File: config.mk
export PLATFORM = ihp-sg13g2
export DESIGN_NAME = revo_phase_tracker
export DESIGN_NICKNAME = d
export VERILOG_FILES = /design/src/rtl/revo_phase_tracker.sv
export SDC_FILE = /design/constraint.sdc
export NUM_CORES = 1
export LEC_CHECK = 0
export ABC_AREA = 1
export ABC_CLOCK_PERIOD_IN_PS = 2100
export BUFFER_PORTS_ARGS = -buffer_cell sg13g2_buf_4
export CORE_MARGIN = 17
export CORE_UTILIZATION = 30
export CTS_CLUSTER_DIAMETER = 40
export DETAILED_ROUTE_END_ITERATION = 12
export PLACE_DENSITY = 0.55
export SYNTH_ARGS = -nofsm -noshare
export SYNTH_HDL_FRONTEND = slang
export SYNTH_SLANG_ARGS = --single-unit
File: constraint.sdc
create_clock -name clock -period 2.1 [get_ports clock]
set_input_delay 0.42 -clock clock [delete_from_list [all_inputs] [get_ports clock]]
set_output_delay 0.42 -clock clock [all_outputs]
set_load 0.1 [all_outputs]
File: src/rtl/revo_phase_tracker.sv
// rtl/revo_phase_tracker.sv - revo rising-edge phase picker with periodic confirmation, lock tracking and holdover
// Emits one revo_out per period slot while locked or in holdover, synthesising pulses for missing revos.
module revo_phase_tracker #(
  parameter int WIDTH         = 4,
  parameter int PERIOD_WORDS  = 1280,
  parameter int CONFIRM_COUNT = 3,
  parameter int MISS_LIMIT    = 2
) (
  input  logic                             clock,
  input  logic                             reset,
  input  logic [WIDTH-1:0]                 word_in,
  output logic [$clog2(WIDTH)-1:0]         phase,
  output logic                             locked,
  output logic                             holdover,
  output logic                             revo_out,
  output logic                             revo_is_fake,
  output logic                             mismatch,
  output logic [$clog2(MISS_LIMIT+1)-1:0]  miss_count,
  output logic [1:0]                       state
);

  localparam int PW = $clog2(WIDTH);
  localparam int CW = $clog2(PERIOD_WORDS);
  localparam int FW = $clog2(CONFIRM_COUNT + 1);
  localparam int MW = $clog2(MISS_LIMIT + 1);

  localparam logic [CW-1:0] SLOT_COUNT   = CW'(PERIOD_WORDS - 1);
  localparam logic [FW-1:0] CONFIRM_LAST = FW'(CONFIRM_COUNT - 1);
  localparam logic [MW-1:0] MISS_LAST    = MW'(MISS_LIMIT - 1);
  localparam logic [MW-1:0] MISS_FULL    = MW'(MISS_LIMIT);

  typedef enum logic [1:0] {
    SEARCH   = 2'd0,
    CONFIRM  = 2'd1,
    LOCKED   = 2'd2,
    HOLDOVER = 2'd3
  } state_t;

  state_t          fsm;
  logic            prev_lsb;
  logic [WIDTH:0]  samples;
  logic            raw_valid;
  logic [PW-1:0]   raw_pos;
  logic            edge_valid;
  logic [PW-1:0]   edge_pos;
  logic [CW-1:0]   period_cnt;
  logic [CW-1:0]   period_next;
  logic            slot;
  logic [PW-1:0]   candidate;
  logic [FW-1:0]   confirm;

  assign state = fsm;

  // samples[p] is the sample preceding position p; position 0 is preceded by the last word's bit 0
  assign samples = {word_in, prev_lsb};

  always_comb begin
    raw_valid = 1'b0;
    raw_pos   = '0;
    for (int p = WIDTH - 1; p >= 0; p--) begin
      if (samples[p+1] && !samples[p]) begin
        raw_valid = 1'b1;
        raw_pos   = PW'(p);
      end
    end
  end

  always_ff @(posedge clock or posedge reset) begin
    if (reset) begin
      prev_lsb   <= 1'b0;
      edge_valid <= 1'b0;
      edge_pos   <= '0;
    end else begin
      prev_lsb   <= word_in[0];
      edge_valid <= raw_valid;
      edge_pos   <= raw_pos;
    end
  end

  assign slot        = (period_cnt == SLOT_COUNT);
  assign period_next = slot ? '0 : period_cnt + CW'(1);

  always_ff @(posedge clock or posedge reset) begin
    if (reset) begin
      fsm          <= SEARCH;
      period_cnt   <= '0;
      candidate    <= '0;
      confirm      <= '0;
      phase        <= '0;
      locked       <= 1'b0;
      holdover     <= 1'b0;
      revo_out     <= 1'b0;
      revo_is_fake <= 1'b0;
      mismatch     <= 1'b0;
      miss_count   <= '0;
    end else begin
      revo_out     <= 1'b0;
      revo_is_fake <= 1'b0;
      mismatch     <= 1'b0;
      period_cnt   <= period_next;

      case (fsm)
        SEARCH: begin
          if (edge_valid) begin
            candidate  <= edge_pos;
            confirm    <= FW'(1);
            period_cnt <= '0;
            fsm        <= CONFIRM;
          end
        end

        CONFIRM: begin
          if (edge_valid && slot && edge_pos == candidate) begin
            confirm <= confirm + FW'(1);
            if (confirm == CONFIRM_LAST) begin
              phase      <= candidate;
              miss_count <= '0;
              locked     <= 1'b1;
              fsm        <= LOCKED;
            end
          end else if (edge_valid) begin
            candidate  <= edge_pos;
            confirm    <= FW'(1);
            period_cnt <= '0;
          end else if (slot) begin
            fsm <= SEARCH;
          end
        end

        LOCKED: begin
          // a matching edge on the slot wins over the miss accounting for that slot
          if (edge_valid && slot && edge_pos == phase) begin
            revo_out   <= 1'b1;
            miss_count <= '0;
          end else begin
            if (edge_valid) begin
              mismatch <= 1'b1;
            end
            if (slot) begin
              revo_out     <= 1'b1;
              revo_is_fake <= 1'b1;
              if (miss_count == MISS_LAST) begin
                miss_count <= MISS_FULL;
                locked     <= 1'b0;
                holdover   <= 1'b1;
                fsm        <= HOLDOVER;
              end else begin
                miss_count <= miss_count + MW'(1);
              end
            end
          end
        end

        HOLDOVER: begin
          if (edge_valid) begin
            candidate  <= edge_pos;
            confirm    <= FW'(1);
            period_cnt <= '0;
            holdover   <= 1'b0;
            fsm        <= CONFIRM;
          end else if (slot) begin
            revo_out     <= 1'b1;
            revo_is_fake <= 1'b1;
          end
        end

        default: fsm <= SEARCH;
      endcase
    end
  end

endmodule

==> metrics.txt, run 1 <==
Final Routed Wirelength 3.85 mm; gr ovfl total 0; Port Buffers 16; hpwl dp around 2.9 mm; count of final setup violators 0; P per Cell Area 420 nW/µm²; final count of hold timing violations 0; CP startpoint kind flip-flop; clk_skew 0.00339 ns; Post-CTS Setup Bufs 0; Leakage 324 nW; DR vias/cell 5.67; dpl cell area between 2000 and 3000 µm²; Seq/Total Area, Yosys 0.578; Sink Count 30; Final WS setup 0.592 ns; CP peak stage delay 0.27 ns; Mean Syn Cell Area 15.9 µm²; Layout Area Growth over Synthesis 16.1%; Worst Hold Class reg -> reg; setup TNS 0 ns; first-pass GRT wire length 6.62 mm; flops & latches, synth 30; largest net degree at the start of global routing 9; clk slew on worst S/H paths 0.04 ns; die width about 130 µm; most used flip-flop cell after synthesis dfrbpq_1; fin crit share 0.718; wl on Metal2 1.92 mm; Metal4 wire len 34 µm; Post-layout nets roughly 200; core outline area roughly 8000 µm²; WP data arrival approximately 1.6 ns; die span in y 126 µm; vias in the first global route 1177; critical path's slowest cell nand4_1; tap cells 0; number of DRC markers in iteration 0 32; Syn. warnings 1; CP dominant cell by count nand2_1; CTS tree built; worst-margin pin slew 0.260 ns; run status finished clean; Ports 17; synth unique cells 18; initial core utilization 0.319; Slew HR 0.896; maximum VDD drop 1890 µV; Total GRT Usage 0.0395; Final GP Congestion 0.500; Worst setup EP type flip-flop; fmax 0.663 GHz; Clock Path Buffers 2; post-route cell area 2950 µm²; Syn Std Cell Area 2540 µm²; WL per Instance 20.0 µm; # diodes 0; worst path cell trace nand2_2 > nor3_2 > nand4_1 > nor3_2 > nand4_1 > nand2_1 > nand3_1 > nand2_1 > nand2_1; minimum clock period 1.51 ns; Req. time, crit path 2.20 ns; fin. max-slew vios 0; Compound-Gate Fraction of Synth Area 0.0571; worst setup path class reg -> reg; Vias 1089; # rows 23; total CTS buffers 9; post-place setup slack 0.603 ns; RSZ-0062 raised after global routing false; # hold bufs at CTS 0; Metal3 wire len 1.89 mm; XOR/XNOR Fraction of Synth Area 0.0399; max-cap check violation count 0; multiplexer area fraction after synthesis 0; CP max FO 5; initial antenna violation count 0; Layout fillers 524; combinational family with the most area after synthesis simple AND/OR/NAND/NOR gates; simple-gate area share of the yosys netlist 0.278; pins over their fanout limit 0; Post-Syn Nets 166; r2r setup slk 0.59 ns; H-tree depth 3; Die Area 15900 µm²; Final ANT Viol Nets 0; DRC viols 0; Detailed Routing Iterations Pass 1 3; cells after synthesis 160; clock latency at the later pin of the worst-skew pair 0.22 ns; share of cells above drive strength 1 0.151; Resize count post-CTS 0; CTS root buf buf_4
[report_power, final]
group          internal (mW)  switching [mW]  total (mW)
combinational         0.0409          0.0895       0.130
sequential             0.800          0.0163       0.817
clock                  0.159           0.133       0.292
total                   1.00           0.239        1.24
[placed cells by master, fill, tap and decap left out]
master	netlist	routed
o21ai_1	8	8
nand4_1	3	3
xnor2_1	3	3
inv_1	22	24
nand2_1	26	26
xor2_1	4	4
nand2_2	1	1
and2_1	2	2
nor3_1	9	9
buf_4	0	25
nor2b_1	2	2
nor3_2	2	2
nand3_1	10	10
and3_1	1	1
nor2_1	24	24
buf_1	0	5
nand2b_1	4	4
or2_2	1	1
a21oi_1	8	8
dfrbpq_1	30	30
[critical path: cells and delay by family (launching register included)]
kind | cells | cell delay, ns
flip-flops | 1 | 0.21
AND/OR/NAND/NOR | 9 | 1.19
[through the flow]
stage,utilization,std cells,power (mW),hold WS [ns]
after CTS,0.371,192,1.25,0.289
after detailed placement,0.353,181,0.956,0.278
after global placement,0.353,181,0.956,0.271
final,0.371,192,1.24,0.288
after global routing,0.371,192,1.30,0.270
after floorplan,-,160,0.918,0.259
[registers in the layout, summed over array words and instances (netlist names)]
signal / count
candidate: 2
edge_valid: 1
miss_count: 2
revo_is_fake: 1
mismatch: 1
edge_pos: 2
prev_lsb: 1
phase: 2
state: 2
confirm: 2
locked: 1
period_cnt: 11
revo_out: 1
holdover: 1
[layer usage]
metal	global-route usage	vias to the layer above	part of all wire
Metal2	0.0913	480	0.50
Metal4	0	0	0.0088
Metal5	0	-	0
Metal3	0.0689	8	0.49
Metal1	-	601	-
[cells by family after synthesis]
| group | Yosys count |
|---|---|
| xor+xnor | 7 |
| buf+inv | 22 |
| simple gates | 85 |
| flops | 30 |
| compound gates | 16 |
[synthesized netlist by cell type (all sizes together) (2+ instances only)]
| library cell | n | area [µm²] |
|---|---|---|
| a21oi | 8 | 72.6 |
| and2 | 2 | 18.1 |
| dfrbpq | 30 | 1470 |
| inv | 22 | 120 |
| nand2 | 27 | 200 |
| nand2b | 4 | 36.3 |
| nand3 | 10 | 90.7 |
| nand4 | 3 | 32.7 |
| nor2 | 24 | 174 |
| nor2b | 2 | 18.1 |
| nor3 | 11 | 114 |
| o21ai | 8 | 72.6 |
| xnor2 | 3 | 43.5 |
| xor2 | 4 | 58.1 |
[final timing paths]
kind / start / endpoint / cells after the start
max: period_cnt[0]$_DFF_PP0_ / miss_count[0]$_DFFE_PP0P_ / 9
min: period_cnt[0]$_DFF_PP0_ / period_cnt[0]$_DFF_PP0_ / 1
max reg2reg: period_cnt[0]$_DFF_PP0_ / miss_count[0]$_DFFE_PP0P_ / 9
min reg2reg: period_cnt[0]$_DFF_PP0_ / period_cnt[0]$_DFF_PP0_ / 1
max in group asynchronous: reset / period_cnt[8]$_DFF_PP0_ / 3
min in group asynchronous: reset / phase[1]$_DFFE_PP0P_ / 2
[layout make-up]
| cell class | instances | area, µm² | area share |
|---|---|---|---|
| Clock buffer | 9 | 131 | 0.0442 |
| Clock inverter | 2 | 10.9 | 0.00369 |
| Inverter | 22 | 120 | 0.0405 |
| Multi-Input combinational cell | 108 | 954 | 0.323 |
| Sequential cell | 30 | 1470 | 0.498 |
| Timing Repair Buffer | 21 | 269 | 0.0909 |
Power figures use the tool's default switching activity.
==> inputs of run 2 (changes only) <==
- ABC_CLOCK_PERIOD_IN_PS: 2100 -> 1400
- clock period: 2.1 -> 1.4 ns (I/O delays scaled with it)
==> run 2 against run 1 <==
  * Sequential cell count did not move
  * Cell area increased by 3.9%
  * Clock skew hardly changed
  * Sequential power increased by 51%
  * Global-route usage shrank 0.078 points
  * Combinational power grew 58%
  * Routed wire length rose by 2.0%
  * Clock power increased by 52%
  * Largest cell class unchanged
==> metrics.txt, run 2 (same netlist as run 1, synthesis figures left out) <==
Tot Pwr 1.88 mW; # hold bufs at CTS 0; WP data arrival around 1.4 ns; Req. time, crit path around 1.5 ns; tap cells 0; Die Area around 16000 µm²; RSZ-0062 raised after global routing true; fin crit share 0.964; Worst Hold Class in -> reg; total CTS buffers 9; DRC viols 0; Int Pwr 1.51 mW; wl on Metal2 around 2.0 mm; Slew HR 0.900; worst-margin pin slew 0.251 ns; # diodes 0; worst setup path class reg -> reg; dpl cell area 2880 µm²; Port Buffers 16; core outline area 7970 µm²; CTS tree built; CP max FO 5; Leakage 317 nW; Final GP Congestion 0.487; CTS root buf buf_4; switch share 0.196; commonest non-fill, non-tap cells in the layout dfrbpq_1 (27), nand2_1 (25), buf_4 (25); maximum VDD drop 3480 µV; commonest non-fill, non-tap cell in the layout dfrbpq_1; largest net degree at the start of global routing 9; Metal4 wire len approximately 48 µm; H-tree depth 3; top sig layer Metal5; hpwl dp about 2.9 mm; number of DRC markers in iteration 0 67; minimum clock period 1.35 ns; DR vias/cell roughly 5.5; clock latency at the later pin of the worst-skew pair 0.22 ns; CP peak stage delay 0.20 ns; post-route cell area 3070 µm²; fmax 0.741 GHz; Final WS setup 0.0509 ns; pins over their fanout limit 0; first-pass GRT wire length 6.44 mm; clock power share 0.236; clk slew on worst S/H paths 0.04 ns; Sink Count 30; Final ANT Viol Nets 0; Worst setup EP type flip-flop; Vias 1096; WL per Instance between 15 and 20 µm; Final Routed Wirelength 3.93 mm; final count of hold timing violations 0; sequential share of power 0.654; Post-layout nets 206; Ports 17; P per Cell Area 612 nW/µm²; worst path cell trace nand2_2 > nor3_2 > nand4_1 > nor3_2 > nand4_1 > buf_2 > or2_2 > o21ai_1; max-cap check violation count 0; die width 126 µm; Comb pwr share 0.110; initial core utilization 0.319; Layout Area Growth over Synthesis 20.6%; vias in the first global route about 1100; post-place setup slack approximately 0.052 ns; Biggest register period_cnt; clk_skew ~0.0031 ns; max reg flops 11; initial antenna violation count 0; share of cells above drive strength 1 0.200; CP startpoint kind flip-flop; critical path's slowest cell dfrbpq_2; die span in y 126 µm; Total GRT Usage 0.0387; run status finished clean; Switch Pwr 0.368 mW; fin. max-slew vios 0; # rows 23; Metal3 wire len 1.89 mm; count of final setup violators 0; Clock Path Buffers 2; gr ovfl total 0; Detailed Routing Iterations Pass 1 4
run 2: cell count changes in the layout (fill, tap and decap cells not counted), sizes merged:
cell,change
buf,+8
run 2: worst max-delay path, delay by kind of cell (launching register included):
family / cells / cell delay, ns
compound gates: 1 / 0.10
buf+inv: 1 / 0.12
flops: 1 / 0.20
simple gates: 6 / 0.80
run 2: area by class of cell:
cell class	count	area [µm²]
repair buffers	29	363
multi-input cells	108	967
inverters	22	122
fillers	518	4900
clock inverters	2	10.9
flip-flops and latches	30	1480
clock buffers	9	131
run 2: power groups by stage:
stage | Clock [mW] | Combinational [mW] | Sequential, mW
final | 0.444 | 0.206 | 1.23
after global placement | 0 | 0.202 | 1.24
after global routing | 0.500 | 0.224 | 1.23
after detailed placement | 0 | 0.202 | 1.24
after CTS | 0.459 | 0.203 | 1.22
after floorplan | 0 | 0.0980 | 1.28
run 2: stage by stage:
stage                util  setup TNS, ns  instances  hold slack, ns
floorplan               -              0        160           0.259
global placement    0.362              0        186           0.271
detailed placement  0.362              0        186           0.277
CTS                 0.379              0        197           0.143
global route        0.385         -0.437        200           0.125
finish              0.385              0        200           0.154
run 2: per-layer routing:
layer,up-vias,track usage
Metal5,-,0
Metal4,2,0.000298
Metal3,11,0.0696
Metal2,463,0.0865
Metal1,620,-
run 2: final timing paths:
path | startpoint | endpoint | slack, ns | cells after the start
max | period_cnt[0]$_DFF_PP0_ | phase[0]$_DFFE_PP0P_ | 0.05 | 8
min | word_in[0] | prev_lsb$_DFF_PP0_ | 0.15 | 1
max reg2reg | period_cnt[0]$_DFF_PP0_ | phase[0]$_DFFE_PP0P_ | 0.05 | 8
min reg2reg | holdover$_DFFE_PP0P_ | holdover$_DFFE_PP0P_ | 0.29 | 2
max in group asynchronous | reset | period_cnt[7]$_DFF_PP0_ | 0.66 | 3
min in group asynchronous | reset | period_cnt[0]$_DFF_PP0_ | 0.45 | 2
run 2: what timing repair did:
action | 4_1_cts | 5_1_grt
endpoints found under the setup margin | 0 | 12
setup buffers | 0 | 3
resized for setup | 0 | 7
==> inputs of run 3 (changes only) <==
- RECOVER_POWER: unset -> 100
==> run 3 against run 2 <==
  * Hold slack improved by 0.020 ns
  * Largest cell class unchanged
  * Sequential share of layout area increased by 2.0 points
  * Critical endpoint unchanged
  * First-iteration DRC count decreased by 1.5%
  * Highest routed layer unchanged
==> metrics.txt, run 3 (same netlist as run 1, synthesis figures left out) <==
hpwl dp 2.94 mm; Finished Layout Cells 200; gr busiest metal Metal2; CTS root buf buf_4; count of final setup violators 0; Metal2 Usage GRT 0.0865; minimum clock period 1.35 ns; Detailed Routing Iterations Pass 1 4; Hold EP prev_lsb$_DFF_PP0_; critical path's slowest cell dfrbpq_2; worst path cell trace nand2_2 > nor3_2 > nand4_1 > nor3_2 > nand4_1 > buf_2 > or2_2 > o21ai_1; setup TNS 0 ns; Biggest register period_cnt; reg2reg start period_cnt[0]$_DFF_PP0_; Die Area 15900 µm²; GRT Metal4 Usage 0.000298; largest net degree at the start of global routing 9; DR vias/cell around 5.5; # diodes 0; Worst Hold Class in -> reg; RSZ-0062 raised after global routing true; worst reg2reg path depth 8; Worst setup EP type flip-flop; Metal4 wire len 41 µm; CP peak stage delay 0.20 ns; wl on Metal2 a little under 2 mm; worst hold path startpoint word_in[0]; Layout Area Growth over Synthesis 15.9%; fin crit share 0.963; maximum VDD drop around 6600 µV; Slew HR 0.831; Total GRT Usage 0.0387; CTS tree built; final count of hold timing violations 0; clk slew on worst S/H paths 0.04 ns; worst-margin pin slew 0.425 ns; commonest non-fill, non-tap cell in the layout dfrbpq_1; end of the worst register-to-register path phase[0]$_DFFE_PP0P_; initial core utilization 0.319; Post-layout nets 206; total CTS buffers 9; Req. time, crit path about 1.5 ns; Metal3 wire len 1.91 mm; Port Buffers 16; commonest non-fill, non-tap cells in the layout dfrbpq_1 (27), nand2_1 (25), inv_1 (23), nor2_1 (23), buf_1 (23); fmax 0.742 GHz; clock latency at the later pin of the worst-skew pair 0.22 ns; die span in y 126 µm; WHS Path Cells 1; fin. max-slew vios 0; r2r setup slk 0.05 ns; Final Routed Wirelength 3.92 mm; number of DRC markers in iteration 0 66; first-pass GRT wire length 6.44 mm; WL per Instance about 20 µm; pins over their fanout limit 0; max-cap check violation count 0; run status finished clean; initial antenna violation count 0; P per Cell Area 630 nW/µm²; clk_skew 0.00317 ns; worst setup path class reg -> reg; WP data arrival 1.44 ns; share of cells above drive strength 1 0.120; Tot Pwr 1.86 mW; # rows 23; Sink Count 30; Ports 17; Final Util 0.370; dpl cells 186; die width 126 µm; Final ANT Viol Nets 0; max reg flops 11; gr ovfl total 0; Vias 1092; CP startpoint kind flip-flop; Leakage around 320 nW; DRC viols 0; Final GP Congestion 0.487; core outline area 7970 µm²; H-tree depth 3; Clock Path Buffers 2; tap cells 0; vias in the first global route 1136; CP max FO 5; Metal3 GRT Util 0.0696
==> run 3: cell count changes in the layout (fill, tap and decap cells not counted), sizes merged <==
cell | previous run | this run
dlygate4sd2 | 0 | 2
buf | 38 | 36
==> run 3: metal layers <==
layer	vias to the layer above	share of wire
Metal2	460	0.50
Metal3	9	0.49
Metal1	621	-
Metal4	2	0.010
Metal5	-	0.0013
==> run 3: worst max-delay path, delay by kind of cell (launching register included) <==
| family | cells | cell delay (ns) |
|---|---|---|
| flip-flops | 1 | 0.20 |
| AO/OA/AOI/OAI | 1 | 0.10 |
| AND/OR/NAND/NOR | 6 | 0.80 |
| buffers and inverters | 1 | 0.12 |
==> run 3: area by class of cell <==
class / instances / area (µm²)
timing repair buffer: 29 / 243
clock buffer: 9 / 131
fill: 529 / 5020
multi-input combinational: 108 / 967
sequential: 30 / 1480
clock inverter: 2 / 10.9
inverter: 22 / 122
==> run 3: worst max-delay path by stage <==
stage,slack [ns],to,start,depth (start not counted)
after global placement,0.08,phase[0]$_DFFE_PP0P_,period_cnt[0]$_DFF_PP0_,7
after floorplan,0.1,phase[1]$_DFFE_PP0P_,period_cnt[0]$_DFF_PP0_,8
final,0.05,phase[0]$_DFFE_PP0P_,period_cnt[0]$_DFF_PP0_,8
after detailed placement,0.05,miss_count[1]$_DFFE_PP0P_,period_cnt[0]$_DFF_PP0_,9
after global routing,-0.08,phase[0]$_DFFE_PP0P_,period_cnt[0]$_DFF_PP0_,8
after CTS,0.04,miss_count[1]$_DFFE_PP0P_,period_cnt[0]$_DFF_PP0_,9
==> run 3: power by group <==
part	switching (mW)	total (mW)	internal, mW
Clock	0.204	0.443	0.239
Combinational	0.138	0.190	0.0518
Sequential	0.0229	1.23	1.20
==> run 3: timing repair <==
item                       in CTS  in global routing
hold endpoints to repair        0                  0
gates resized for setup         0                  7
hold buffers                    0                  0
setup buffers                   0                  3
setup endpoints to repair       0                 12
==> run 3: metrics by stage <==
step	hold WS, ns	setup WS [ns]	cell area [µm²]
final	0.174	0.0520	2950
after global routing	0.157	-0.0815	2950
after CTS	0.143	0.0374	3020
after detailed placement	0.277	0.0516	2880
after global placement	0.271	0.0834	2880
after floorplan	0.259	0.0991	2540
